<file path="src/rtl/alu_seq_pkg.sv">
// Shared opcode, FSM-state and flag-index definitions for the sequential ALU.
package alu_seq_pkg;

  localparam logic [3:0] OP_AND = 4'h0;
  localparam logic [3:0] OP_EOR = 4'h1;
  localparam logic [3:0] OP_SUB = 4'h2;
  localparam logic [3:0] OP_RSB = 4'h3;
  localparam logic [3:0] OP_ADD = 4'h4;
  localparam logic [3:0] OP_ADC = 4'h5;
  localparam logic [3:0] OP_SBC = 4'h6;
  localparam logic [3:0] OP_RSC = 4'h7;
  localparam logic [3:0] OP_TST = 4'h8;
  localparam logic [3:0] OP_TEQ = 4'h9;
  localparam logic [3:0] OP_CMP = 4'hA;
  localparam logic [3:0] OP_CMN = 4'hB;
  localparam logic [3:0] OP_ORR = 4'hC;
  localparam logic [3:0] OP_MOV = 4'hD;
  localparam logic [3:0] OP_BIC = 4'hE;
  localparam logic [3:0] OP_MVN = 4'hF;

  typedef enum logic [1:0] {
    StIdle = 2'd0,
    StMul  = 2'd1,
    StDone = 2'd2
  } state_e;

  localparam int unsigned FLAG_N = 3;
  localparam int unsigned FLAG_Z = 2;
  localparam int unsigned FLAG_C = 1;
  localparam int unsigned FLAG_V = 0;

  // Compare/test ops always set flags and never write a result back.
  function automatic logic is_test_op(input logic [3:0] op);
    return (op == OP_TST) || (op == OP_TEQ) || (op == OP_CMP) || (op == OP_CMN);
  endfunction

endpackage

</file>
<file path="src/rtl/alu_seq_mul.sv">
// Iterative shift-add multiplier: one multiplier bit per cycle, LSB first,
// accumulating into a WIDTH-bit partial seeded with acc (MLA) or zero (MUL).
module alu_seq_mul #(
  parameter int unsigned WIDTH = 32,
  parameter int unsigned CNT_W = $clog2(WIDTH) + 1
) (
  input  logic             clk_i,
  input  logic             reset_i,
  input  logic             start_i,
  input  logic             acc_en_i,
  input  logic [WIDTH-1:0] a_i,
  input  logic [WIDTH-1:0] b_i,
  input  logic [WIDTH-1:0] acc_i,
  output logic             done_o,
  output logic [WIDTH-1:0] product_o
);

  logic [WIDTH-1:0] mcand_q, mcand_d;
  logic [WIDTH-1:0] mplier_q, mplier_d;
  logic [WIDTH-1:0] partial_q, partial_d;
  logic [CNT_W-1:0] cnt_q, cnt_d;
  logic             busy_q, busy_d;

  always_comb begin
    mcand_d   = mcand_q;
    mplier_d  = mplier_q;
    partial_d = partial_q;
    cnt_d     = cnt_q;
    busy_d    = busy_q;
    if (start_i) begin
      mcand_d   = a_i;
      mplier_d  = b_i;
      partial_d = acc_en_i ? acc_i : '0;
      cnt_d     = CNT_W'(WIDTH);
      busy_d    = 1'b1;
    end else if (busy_q) begin
      if (mplier_q[0]) begin
        partial_d = partial_q + mcand_q;
      end
      mcand_d  = mcand_q << 1;
      mplier_d = mplier_q >> 1;
      cnt_d    = cnt_q - CNT_W'(1);
      if (cnt_q == CNT_W'(1)) begin
        busy_d = 1'b0;
      end
    end
  end

  always_ff @(posedge clk_i) begin
    if (reset_i) begin
      mcand_q   <= '0;
      mplier_q  <= '0;
      partial_q <= '0;
      cnt_q     <= '0;
      busy_q    <= 1'b0;
    end else begin
      mcand_q   <= mcand_d;
      mplier_q  <= mplier_d;
      partial_q <= partial_d;
      cnt_q     <= cnt_d;
      busy_q    <= busy_d;
    end
  end

  // High during the cycle whose edge performs the final iteration.
  assign done_o    = busy_q && (cnt_q == CNT_W'(1));
  assign product_o = partial_q;

endmodule

</file>
<file path="src/rtl/alu_seq_flags.sv">
// Sequential ARM data-processing ALU with NZCV flag register, iterative MUL/MLA
// and valid/ready handshakes on both the request and result sides.
module alu_seq_flags
  import alu_seq_pkg::*;
#(
  parameter int unsigned WIDTH = 32,
  parameter int unsigned CNT_W = $clog2(WIDTH) + 1
) (
  input  logic             clk,
  input  logic             reset,
  input  logic             in_valid,
  output logic             in_ready,
  input  logic [3:0]       op,
  input  logic             set_s,
  input  logic             mul_en,
  input  logic             acc_en,
  input  logic [WIDTH-1:0] a,
  input  logic [WIDTH-1:0] b,
  input  logic [WIDTH-1:0] acc,
  input  logic             shift_c,
  input  logic             flag_wr,
  input  logic [3:0]       flag_din,
  output logic             out_valid,
  input  logic             out_ready,
  output logic [WIDTH-1:0] result,
  output logic             wr_en,
  output logic [3:0]       flags
);

  state_e           state_q, state_d;
  logic             out_valid_q, out_valid_d;
  logic [WIDTH-1:0] result_q, result_d;
  logic             wr_en_q, wr_en_d;
  logic [3:0]       flags_q, flags_d;
  logic             set_s_q, set_s_d;

  logic             accept;
  logic             mul_start;
  logic             mul_done;
  logic [WIDTH-1:0] mul_product;

  logic [WIDTH-1:0] x, y, alu_res;
  logic [WIDTH:0]   sum;
  logic             cin, is_arith, alu_c, alu_v;
  logic [3:0]       alu_flags;

  assign in_ready = (state_q == StIdle) && (!out_valid_q || out_ready) && !reset;
  assign accept   = in_valid && in_ready;

  // Subtracts are computed as x + ~y + cin so the carry-out is the no-borrow bit.
  always_comb begin
    x        = a;
    y        = b;
    cin      = 1'b0;
    is_arith = 1'b1;
    alu_res  = '0;
    sum      = '0;
    alu_c    = shift_c;
    alu_v    = flags_q[FLAG_V];
    case (op)
      OP_AND, OP_TST: begin is_arith = 1'b0; alu_res = a & b;  end
      OP_EOR, OP_TEQ: begin is_arith = 1'b0; alu_res = a ^ b;  end
      OP_ORR:         begin is_arith = 1'b0; alu_res = a | b;  end
      OP_MOV:         begin is_arith = 1'b0; alu_res = b;      end
      OP_BIC:         begin is_arith = 1'b0; alu_res = a & ~b; end
      OP_MVN:         begin is_arith = 1'b0; alu_res = ~b;     end
      OP_SUB, OP_CMP: begin y = ~b; cin = 1'b1; end
      OP_RSB:         begin x = b; y = ~a; cin = 1'b1; end
      OP_ADC:         cin = flags_q[FLAG_C];
      OP_SBC:         begin y = ~b; cin = flags_q[FLAG_C]; end
      OP_RSC:         begin x = b; y = ~a; cin = flags_q[FLAG_C]; end
      default:        ;
    endcase
    if (is_arith) begin
      sum     = {1'b0, x} + {1'b0, y} + {{WIDTH{1'b0}}, cin};
      alu_res = sum[WIDTH-1:0];
      alu_c   = sum[WIDTH];
      alu_v   = (x[WIDTH-1] == y[WIDTH-1]) && (alu_res[WIDTH-1] != x[WIDTH-1]);
    end
    alu_flags = {alu_res[WIDTH-1], (alu_res == '0), alu_c, alu_v};
  end

  always_comb begin
    state_d     = state_q;
    out_valid_d = out_valid_q;
    result_d    = result_q;
    wr_en_d     = wr_en_q;
    flags_d     = flags_q;
    set_s_d     = set_s_q;
    mul_start   = 1'b0;
    if (out_ready) begin
      out_valid_d = 1'b0;
    end
    case (state_q)
      StIdle: begin
        if (accept) begin
          if (mul_en) begin
            mul_start = 1'b1;
            set_s_d   = set_s;
            state_d   = StMul;
          end else begin
            result_d    = alu_res;
            wr_en_d     = !is_test_op(op);
            out_valid_d = 1'b1;
            if (set_s || is_test_op(op)) begin
              flags_d = alu_flags;
            end
          end
        end
      end
      StMul: begin
        if (mul_done) begin
          state_d = StDone;
        end
      end
      StDone: begin
        result_d    = mul_product;
        wr_en_d     = 1'b1;
        out_valid_d = 1'b1;
        if (set_s_q) begin
          flags_d[FLAG_N] = mul_product[WIDTH-1];
          flags_d[FLAG_Z] = (mul_product == '0);
        end
        state_d = StIdle;
      end
      default: state_d = StIdle;
    endcase
    // A direct flag load overrides any ALU/MUL flag update on the same edge.
    if (flag_wr) begin
      flags_d = flag_din;
    end
  end

  always_ff @(posedge clk) begin
    if (reset) begin
      state_q     <= StIdle;
      out_valid_q <= 1'b0;
      result_q    <= '0;
      wr_en_q     <= 1'b0;
      flags_q     <= '0;
      set_s_q     <= 1'b0;
    end else begin
      state_q     <= state_d;
      out_valid_q <= out_valid_d;
      result_q    <= result_d;
      wr_en_q     <= wr_en_d;
      flags_q     <= flags_d;
      set_s_q     <= set_s_d;
    end
  end

  alu_seq_mul #(
    .WIDTH(WIDTH),
    .CNT_W(CNT_W)
  ) u_mul (
    .clk_i    (clk),
    .reset_i  (reset),
    .start_i  (mul_start),
    .acc_en_i (acc_en),
    .a_i      (a),
    .b_i      (b),
    .acc_i    (acc),
    .done_o   (mul_done),
    .product_o(mul_product)
  );

  assign out_valid = out_valid_q;
  assign result    = result_q;
  assign wr_en     = wr_en_q;
  assign flags     = flags_q;

endmodule

</file>
<file path="config.mk">
export PLATFORM = asap7
export DESIGN_NAME = alu_seq_flags
export DESIGN_NICKNAME = d
export VERILOG_FILES = /design/src/rtl/alu_seq_pkg.sv /design/src/rtl/alu_seq_mul.sv /design/src/rtl/alu_seq_flags.sv
export SDC_FILE = /design/constraint.sdc
export NUM_CORES = 1
export LEC_CHECK = 0
export BUFFER_PORTS_ARGS = -buffer_cell BUFx3_ASAP7_75t_R
export CORE_MARGIN = 0.75
export CORE_UTILIZATION = 34
export CORNER = WC
export CTS_CLUSTER_SIZE = 8
export DETAILED_ROUTE_END_ITERATION = 16
export GPL_TIMING_DRIVEN = 0
export SETUP_SLACK_MARGIN = 15.0
export SLEW_MARGIN = 25
export SYNTH_ARGS = -nofsm -noshare
export SYNTH_HDL_FRONTEND = slang
export SYNTH_SLANG_ARGS = --single-unit
</file>
<file path="constraint.sdc">
# times in ps, capacitances in fF
create_clock -name clk -period 3210 [get_ports clk]
set_clock_uncertainty 15 [all_clocks]
set_input_delay 642 -clock clk [delete_from_list [all_inputs] [get_ports clk]]
set_output_delay 642 -clock clk [all_outputs]
set_load 3 [all_outputs]
</file>
==> metrics, run 1 <==
nets=2490; CTS Buf Count=17; Critical Setup Path Class=in -> reg; Core ar.=745.1 um2; P_int=122.3 uW; R2R setup slack=2175 ps; final setup margin=1353 ps; Worst Path Max Fanout=10; Highest Clock Rate=538.4 MHz; P_sw=62.48 uW; share of layout cells above drive strength 1=46.27%; Final Hold Fails=0; CTS Hold Bufs=0; Flop pwr share=26.1%; Yosys top cell by area=DFFHQNx1; Mean Syn Cell Area=0.1137 um2; WL M2=3.301 mm; routed wire length=9.243 mm; Synth top cells by count=BUFx2, AO21x1, AND2x2; ys flop type=DFFHQNx1; Synth top area share=16.50%; first-pass GRT wire length=12.79 mm; M4 WL=1.388 mm; sw frac=33.18%; die area=832.8 um2; ANT cells=0; Final Cycle Share=57.86%; worst path required time=3278 ps; fin crit period=1857 ps; CTS tree=built; gr usage total=12.85%; I/O pins=152; largest family of logic cells by synthesized area=compound AO/OA/AOI/OAI gates; Via Count=23909; RR Startpoint=flags[1]$_SDFFE_PP0P_; DP HPWL=7.321 mm; clock network fraction of total power=32.2%; CP Launch Type=primary input; M3 Wirelength=4.271 mm; buffer depth of the longest clock path=2; xor and xnor fraction of the mapped netlist area=10.27%; Die Span X=28.86 um; Initial Util=34.15%; Hold Path Sink=flags[0]$_SDFFE_PP0P_; DRC violations left=0; post-synthesis instance total=2238; Simple-Gate Fraction of Synth Area=24.43%; antenna violation net count after detailed routing=0; Lkg Pwr=3540 nW; post-CTS setup buffer count=0; pre-CTS worst setup slack=1255 ps; Routed WL per cell=3.502 um; total clock sinks=144; # Max-Cap Violations=0; endpoints failing setup=0; worst r2r dst=flags[2]$_SDFFE_PP0P_; R2R depth=19; CP endpoint kind=flip-flop; count of cell types in the netlist=42; max-slew violations=0; Adder-Cell Fraction of Synth Area=2.125%; largest net degree at the start of global routing=17; Pwr Total=188.3 uW; Root Buffer=BUFx8; Tightest Hold Check Type=reg -> reg; Max transition margin=45.00%; # resized after CTS=0; Core Util, Final=37.63%; IO Port Bufs=116; global placement routability congestion=0.6787; Area Overhead vs Synth=10.18%; Synthesized Nets=2355; GRT Residual Overflow=0; 1st-pass router iterations=5; placed insts=2607; CTS clock-pin slew for the worst setup and hold paths=20 ps; combinational cell fraction of total power=41.7%; Top Layer Used=M7; largest cells by area after synthesis=DFFHQNx1, AO21x1, OA211x2; power density over the cells=671.5 nW/um2; compound-cell area share of the yosys netlist=36.37%; DR vias/cell=9.060; Synth Register Bits=144; Seq/Total Area, Yosys=16.50%; clock latency on the worst-skew pair=116 ps; Core Rows=101; Final Non-Filler Cells=2639; Worst Tran Pin Value=176.0 ps; RSZ-0062 raised after global routing=false; peak supply drop=0.5580 mV; chip height=28.86 um; critical path arrival=1925 ps; FILL cells=3673; setup TNS=0 ps; HP Start=flags[0]$_SDFFE_PP0P_; Hold Crit Depth=1; Post-Syn Area=254.5 um2; run status=completed; number of global-route vias before repair=20071; synthesis warning total=1; most frequent cell after synthesis=BUFx2; htree depth=4; Initial DRC Count=702; async set or reset register ratio after synthesis=0%
-- state kept, by name, summed over array words and instances (netlist names) --
register         cells
result              32
u_mul.mcand_q       32
u_mul.mplier_q      32
u_mul.product_o     32
u_mul.cnt_q          6
flags                4
state_q              2
out_valid            1
set_s_q              1
u_mul.busy_q         1
wr_en                1
-- cells in the final DEF, fill, tap and decap left out, drive strengths merged, types with 26 or more instances in the layout --
master    n
XNOR2   101
DFFHQN  144
OR4      26
AO21    221
AO32     69
MAJ      35
NAND2   130
AOI21    46
OA211   161
OR2      28
BUF     376
XOR2     62
OR3      45
NOR2     63
AND2    210
OAI21    30
OA21     74
AND4     36
AND3    103
AO221    77
INV     205
-- final cells by class --
class	count	area (um2)	share of cell area (%)
flip-flops and latches	144	41.99	14.98
plain buffers	236	17.54	6.255
multi-input cells	1660	186.3	66.44
well taps	253	7.377	2.631
clock inverters	8	1.123	0.4004
repair buffers	116	10.15	3.619
inverters	198	8.675	3.094
clock buffers	24	7.261	2.589
-- metal layers --
| metal | GRT usage (%) | vias up |
|---|---|---|
| M3 | 25.33 | 2307 |
| M4 | 4.448 | 262 |
| M7 | 0 | - |
| M6 | 0 | 2 |
| M1 | - | 8296 |
| M5 | 2.782 | 10 |
| M2 | 30.00 | 13032 |
-- metrics by stage --
stage,instance area (um2),hold WS [ps]
after floorplan,254.5,71.09
after global placement,272.0,74.85
after detailed placement,272.0,74.34
after CTS,280.4,76.59
after global routing,280.4,81.37
final,280.4,77.00
-- critical path, stage by stage --
cell and delay, ps:
BUFx3 26, INVx1 62, NAND2x1 100, BUFx2 92, BUFx2 81, BUFx2 74
OAI22x1 28, AO21x1 44, FAx1 51, INVx1 33, FAx1 55, AOI21x1 29
OA31x2 53, AND3x1 43, OR3x1 80, AO31x2 39, AO211x2 42, OR4x1 65
OR5x1 74, OR4x1 52, OR5x1 82, OA21x2 49, NOR2x2 16
-- power groups by stage --
stage               Clock [mW]  Sequential [mW]  Combinational [mW]
floorplan                    0           0.0498              0.0626
global placement             0           0.0503              0.0765
detailed placement           0           0.0504              0.0770
CTS                     0.0608           0.0492              0.0771
global route            0.0624           0.0493              0.0805
finish                  0.0606           0.0492              0.0785
-- worst max path at each step --
stage / to / cells past startpoint / from
floorplan: flags[2]$_SDFFE_PP0P_ / 24 / op[0]
global placement: flags[2]$_SDFFE_PP0P_ / 23 / op[3]
detailed placement: flags[2]$_SDFFE_PP0P_ / 23 / op[3]
CTS: flags[2]$_SDFFE_PP0P_ / 23 / op[3]
global route: flags[2]$_SDFFE_PP0P_ / 23 / op[3]
finish: flags[2]$_SDFFE_PP0P_ / 23 / op[3]
-- kinds of logic after synthesis --
logic type               after synthesis
AO/OA/AOI/OAI                        780
XOR/XNOR                             163
adder cells (fa/ha/maj)               39
buffers and inverters                434
flip-flops                           144
AND/OR/NAND/NOR                      678
Note: power is estimated with default switching activity, not from simulation.
==> inputs of run 2 (changes only) <==
--- a/config.mk
+++ b/config.mk
@@ -5,6 +5,7 @@
 export SDC_FILE = /design/constraint.sdc
 export NUM_CORES = 1
 export LEC_CHECK = 0
+export ABC_AREA = 1
 export BUFFER_PORTS_ARGS = -buffer_cell BUFx3_ASAP7_75t_R
 export CORE_MARGIN = 0.75
 export CORE_UTILIZATION = 34
==> constraint.sdc (replaced) <==
# times in ps, capacitances in fF
create_clock -name clk -period 1920 [get_ports clk]
set_clock_uncertainty 15 [all_clocks]
set_input_delay 384 -clock clk [delete_from_list [all_inputs] [get_ports clk]]
set_output_delay 384 -clock clk [all_outputs]
set_load 3 [all_outputs]
==> run 2 against run 1 <==
Effect of this change: clock power up 55%; count of clock-buffer cells in the layout unchanged; hold slack worse by 12 ps; routed wire length down 13%; power up 52%; cell count up 2.2%; worst setup slack worse by 680 ps.
==> metrics, run 2 <==
run status=completed; Final Cycle Share=65.02%; CTS tree=built; fin crit period=1248 ps; Mean Syn Cell Area=0.1059 um2; chip height=28.15 um; sw frac=36.38%; most common cell after layout, fill and taps aside=INVx1; Area Overhead vs Synth=11.20%; Synth top area share=17.39%; Lkg Pwr=3342 nW; # Max-Cap Violations=0; max-slew violations=0; post-CTS setup buffer count=0; combinational cell fraction of total power=40.1%; DR vias/cell=7.884; htree depth=4; P_int=178.9 uW; Initial Util=34.28%; I/O pins=152; Post-Syn Area=241.5 um2; P_sw=104.2 uW; critical path arrival=1333 ps; Hold Crit Depth=1; power density over the cells=1067 nW/um2; CP Launch Type=primary input; Die Span X=28.15 um; endpoints failing setup=0; Core ar.=704.4 um2; clock network fraction of total power=32.8%; Hold Path Sink=set_s_q$_SDFFE_PP0P_; R2R depth=21; Core Rows=98; CTS Buf Count=17; Seq/Total Area, Yosys=17.39%; setup TNS=0 ps; synthesis warning total=1; DP HPWL=6.747 mm; die area=792.4 um2; 1st-pass router iterations=4; async set or reset register ratio after synthesis=0%; Via Count=21270; Max transition margin=60.57%; global placement routability congestion=0.6325; routed wire length=8.059 mm; GRT Residual Overflow=0; RSZ-0062 raised after global routing=false; count of cell types in the netlist=40; DRC violations left=0; # resized after CTS=0; buffer depth of the longest clock path=2; worst path required time=2005 ps; Routed WL per cell=2.987 um; Initial DRC Count=334; Critical Setup Path Class=in -> reg; worst r2r dst=flags[2]$_SDFFE_PP0P_; ANT cells=0; first-pass GRT wire length=11.40 mm; number of global-route vias before repair=18693; most frequent cell after synthesis=INVx1; Worst Path Max Fanout=10; IO Port Bufs=143; antenna violation net count after detailed routing=0; CTS Hold Bufs=0; Root Buffer=BUFx8; Core Util, Final=38.12%; Highest Clock Rate=801.0 MHz; most frequent cells in the layout=INVx1, AO21x1, NAND2x1; total clock sinks=144; ys flop type=DFFHQNx1; Yosys top cell by area=DFFHQNx1; CP endpoint kind=flip-flop; Worst Tran Pin Value=126.2 ps; Flop pwr share=27.1%; Final Hold Fails=0; largest net degree at the start of global routing=17; share of layout cells above drive strength 1=27.28%; RR Startpoint=flags[1]$_SDFFE_PP0P_; Synth top cells by count=INVx1, AO21x1, NAND2x1; post-synthesis instance total=2279; Synth Register Bits=144; gr usage total=12.05%; Tightest Hold Check Type=reg -> reg; peak supply drop=0.7383 mV; Synthesized Nets=2396; nets=2558; R2R setup slack=1036 ps; clock latency on the worst-skew pair=123 ps; CTS clock-pin slew for the worst setup and hold paths=19 ps; HP Start=set_s_q$_SDFFE_PP0P_; pre-CTS worst setup slack=575.0 ps; final setup margin=671.5 ps; largest cells by area after synthesis=DFFHQNx1, OAI21x1, AO21x1; FILL cells=3619
-- run 2: cell count changes in the layout (fill, tap and decap cells not counted), sizes merged, moves of 91 or more --
cell	previous run	this run
AOI21	46	137
NOR2	63	192
NAND2	130	244
OA211	161	17
INV	205	385
XNOR2	101	3
OAI21	30	178
-- run 2: power by group through the flow --
| stage | Sequential, mW | Clock, mW | Combinational (mW) |
|---|---|---|---|
| 4_1_cts | 0.0777 | 0.0945 | 0.114 |
| 2_1_floorplan | 0.0793 | 0 | 0.0905 |
| 3_3_place_gp | 0.0797 | 0 | 0.113 |
| 6_report | 0.0777 | 0.0939 | 0.115 |
| 3_5_place_dp | 0.0797 | 0 | 0.114 |
| 5_1_grt | 0.0778 | 0.0973 | 0.119 |
-- run 2: layout make-up --
type / instances / area, um2 / share of cell area [%]
clock buffers: 24 / 6.853 / 2.552
multi-input cells: 1626 / 172.1 / 64.09
well taps: 246 / 7.173 / 2.672
repair buffers: 143 / 12.51 / 4.659
clock inverters: 6 / 0.4957 / 0.1846
flip-flops and latches: 144 / 41.99 / 15.64
inverters: 379 / 16.68 / 6.212
plain buffers: 130 / 10.70 / 3.986
-- run 2: per-layer routing --
layer	wire, um	up-vias	part of all wire (%)	global-route usage, %
M3	3851	1571	48	24.20
M4	1111	159	14	4.428
M6	5	0	0.062	0
M7	0	-	0	0
M5	161	4	2.0	2.010
M1	-	7898	-	-
M2	2930	11638	36	27.89
-- run 2: logic make-up after synthesis --
group / share of synthesized area (%)
AOI/OAI and AO/OA: 36.94
and+or+nand+nor: 30.83
buffers and inverters: 11.34
adders and majority gates: 0.4468
xor gates and xnor gates: 3.055
DFF: 17.39
-- run 2: worst max-delay path, stage by stage --
cell and delay (ps):
BUFx3 35, BUFx3 68, BUFx3 75, NOR2x1 34, AO21x1 36, OA211x2 52
BUFx2 33, FAx1 30, INVx1 39, FAx1 57, AOI21x1 40, OAI21x1 53
OAI21x1 45, NAND2x1 40, NAND2x1 28, XOR2x2 46, OAI21x1 34, NOR2x1 33
NAND2x1 25, NOR3x1 26, NAND3x1 43, OAI21x1 23, NAND2x1 23, AOI21x1 15
-- run 2: how the worst max path moves through the flow --
stage | to | startpoint | slack [ps] | cells after the start
6_report | flags[2]$_SDFFE_PP0P_ | op[3] | 672 | 24
3_3_place_gp | flags[2]$_SDFFE_PP0P_ | op[3] | 579 | 24
5_1_grt | flags[2]$_SDFFE_PP0P_ | op[3] | 653 | 24
3_5_place_dp | flags[2]$_SDFFE_PP0P_ | op[3] | 575 | 24
2_1_floorplan | flags[2]$_SDFFE_PP0P_ | op[3] | 729 | 25
4_1_cts | flags[2]$_SDFFE_PP0P_ | op[3] | 694 | 24
-- run 2: stage by stage --
stage	instance area, um2	hold WS (ps)	cells	power (mW)
after CTS	268.5	64.23	2698	0.2861
after global routing	268.5	67.71	2698	0.2944
after global placement	261.1	62.89	2668	0.1925
after detailed placement	261.1	64.00	2668	0.1935
after floorplan	241.5	60.06	2279	0.1698
final	268.5	65.18	2698	0.2865
==> inputs of run 3 (changes only) <==
--- a/config.mk
+++ b/config.mk
@@ -5,7 +5,7 @@
 export SDC_FILE = /design/constraint.sdc
 export NUM_CORES = 1
 export LEC_CHECK = 0
-export ABC_AREA = 1
+export ABC_AREA = 0
 export BUFFER_PORTS_ARGS = -buffer_cell BUFx3_ASAP7_75t_R
 export CORE_MARGIN = 0.75
 export CORE_UTILIZATION = 34
==> constraint.sdc (replaced) <==
# times in ps, capacitances in fF
create_clock -name clk -period 1060 [get_ports clk]
set_clock_uncertainty 15 [all_clocks]
set_input_delay 212 -clock clk [delete_from_list [all_inputs] [get_ports clk]]
set_output_delay 212 -clock clk [all_outputs]
set_load 3 [all_outputs]
==> run 3 against run 2 <==
Effect of this change: the run now ends with negative setup slack unresolved; clock power increased by 86%; sequential cell count unchanged; global-route usage increased by 0.82 points; cell count decreased by 1.3%; via count increased by 12%; critical endpoint unchanged; highest routed layer unchanged.
==> metrics, run 3 (synthesis gave the netlist of run 1 again) <==
DP HPWL=7.308 mm; CP Launch Type=primary input; Critical Setup Path Class=in -> reg; Core Util, Final=38.50%; DR vias/cell=8.970; Lkg Pwr=3653 nW; total clock sinks=144; most frequent cells in the layout=BUFx2, AO21x1, AND2x2; failing checks=negative setup slack; Routed WL per cell=3.472 um; pre-CTS worst setup slack=-369.1 ps; chip height=28.86 um; Area Overhead vs Synth=12.72%; I/O pins=152; R2R setup slack=52 ps; Worst Tran Pin Value=188.9 ps; Final Hold Fails=0; first-pass GRT wire length=12.83 mm; endpoints failing setup=1; CP endpoint kind=flip-flop; 1st-pass router iterations=4; P_sw=199.6 uW; Via Count=23896; antenna violation net count after detailed routing=0; R2R depth=18; GRT Residual Overflow=0; combinational cell fraction of total power=42.3%; share of layout cells above drive strength 1=47.12%; Core Rows=101; gr usage total=12.87%; CTS Buf Count=17; DRC violations left=0; final setup margin=-52.08 ps; RSZ-0062 raised after global routing=true; Worst Path Max Fanout=4; P_int=356.1 uW; htree depth=4; CTS clock-pin slew for the worst setup and hold paths=21 ps; number of global-route vias before repair=19818; ANT cells=0; run status=complete, but fails checks; peak supply drop=1.586 mV; fin crit period=1112 ps; Tightest Hold Check Type=reg -> reg; Initial Util=34.15%; Area after DPL=273.3 um2; largest net degree at the start of global routing=20; Core ar.=745.1 um2; IO Port Bufs=116; M3 Wirelength=4.249 mm; Initial DRC Count=727; Max transition margin=40.98%; WL M2=3.274 mm; FILL cells=3674; sw frac=35.68%; clock latency on the worst-skew pair=119 ps; Finished Cell Area=286.9 um2; Die Span X=28.86 um; critical path arrival=1183 ps; die area=832.8 um2; routed wire length=9.250 mm; most common cell after layout, fill and taps aside=BUFx2; Flop pwr share=26.4%; CTS Hold Bufs=0; buffer depth of the longest clock path=2; nets=2515; worst path required time=1131 ps; Final Cycle Share=104.9%; global placement routability congestion=0.6612; power density over the cells=1950 nW/um2; # Max-Cap Violations=0; Root Buffer=BUFx8; Hold Crit Depth=1; Highest Clock Rate=899.2 MHz; max-slew violations=0; M4 WL=1.479 mm; CTS tree=built; clock network fraction of total power=31.3%
## run 3: changes by cell type in the layout (fill, tap and decap cells not counted), moves of 87 or more
cell     delta
AOI21x1    -91
BUFx2     +122
INVx1     -179
NAND2x1    -87
NOR2x1    -122
OA211x2   +144
OAI21x1   -148
XNOR2x2    +98
## run 3: layout make-up
type	count	area [um2]	share of cell area, %
Buffer	228	19.36	6.749
Tap cell	253	7.377	2.572
Timing Repair Buffer	149	13.19	4.600
Sequential cell	144	41.99	14.64
Clock inverter	14	3.849	1.342
Inverter	198	8.748	3.049
Clock buffer	18	5.745	2.002
Multi-Input combinational cell	1660	186.6	65.05
## run 3: final timing paths
check,startpoint,endpoint
max reg2reg,flags[1]$_SDFFE_PP0P_,flags[2]$_SDFFE_PP0P_
min,flags[0]$_SDFFE_PP0P_,flags[0]$_SDFFE_PP0P_
min reg2reg,flags[0]$_SDFFE_PP0P_,flags[0]$_SDFFE_PP0P_
max,op[2],flags[2]$_SDFFE_PP0P_
## run 3: routing by layer
metal | global-route usage [%] | part of all wire (%) | up-vias
M7 | 0 | 0 | -
M1 | - | - | 8346
M2 | 30.32 | 35 | 12998
M6 | 0 | 0.043 | 0
M4 | 4.745 | 16 | 204
M5 | 2.420 | 2.6 | 6
M3 | 25.21 | 46 | 2342
## run 3: worst max-delay path: stages
cell and delay, ps:
BUFx12f 21, AND2x4 28, OR3x1 52, BUFx6f 33
BUFx12f 26, BUFx12f 24, OAI22x1 16, AO21x1 33
FAx1 34, INVx1 31, FAx1 40, AOI21x1 30
OA31x2 59, AND2x2 39, OA211x2 53, OA211x2 52
BUFx3 31, NOR3x1 21, OR4x1 61, OR5x1 70
OR4x1 56, OR5x1 87, OA21x2 49, NOR2x2 16
## run 3: power by group through the flow
stage,registers [mW],logic [mW],clock network (mW)
final,0.148,0.237,0.175
after global routing,0.148,0.243,0.180
after CTS,0.148,0.232,0.175
after detailed placement,0.152,0.228,0
after global placement,0.152,0.227,0
after floorplan,0.150,0.185,0
## run 3: timing repair
action,in CTS,in global routing
setup buffers,29,2
endpoints found under the setup margin,13,2
gates cloned,3,0
pin swaps,25,7
gates resized for setup,60,2
## run 3: stage by stage
stage               TNS [ps]  hold slack (ps)  power, mW  std cells
floorplan             -157.7            71.09     0.3355       2238
global placement       -2806            75.40     0.3786       2607
detailed placement     -2794            76.43     0.3799       2607
CTS                   -52.80            77.12     0.5551       2662
global route          -72.24            80.81     0.5713       2664
finish                -52.08            76.17     0.5594       2664
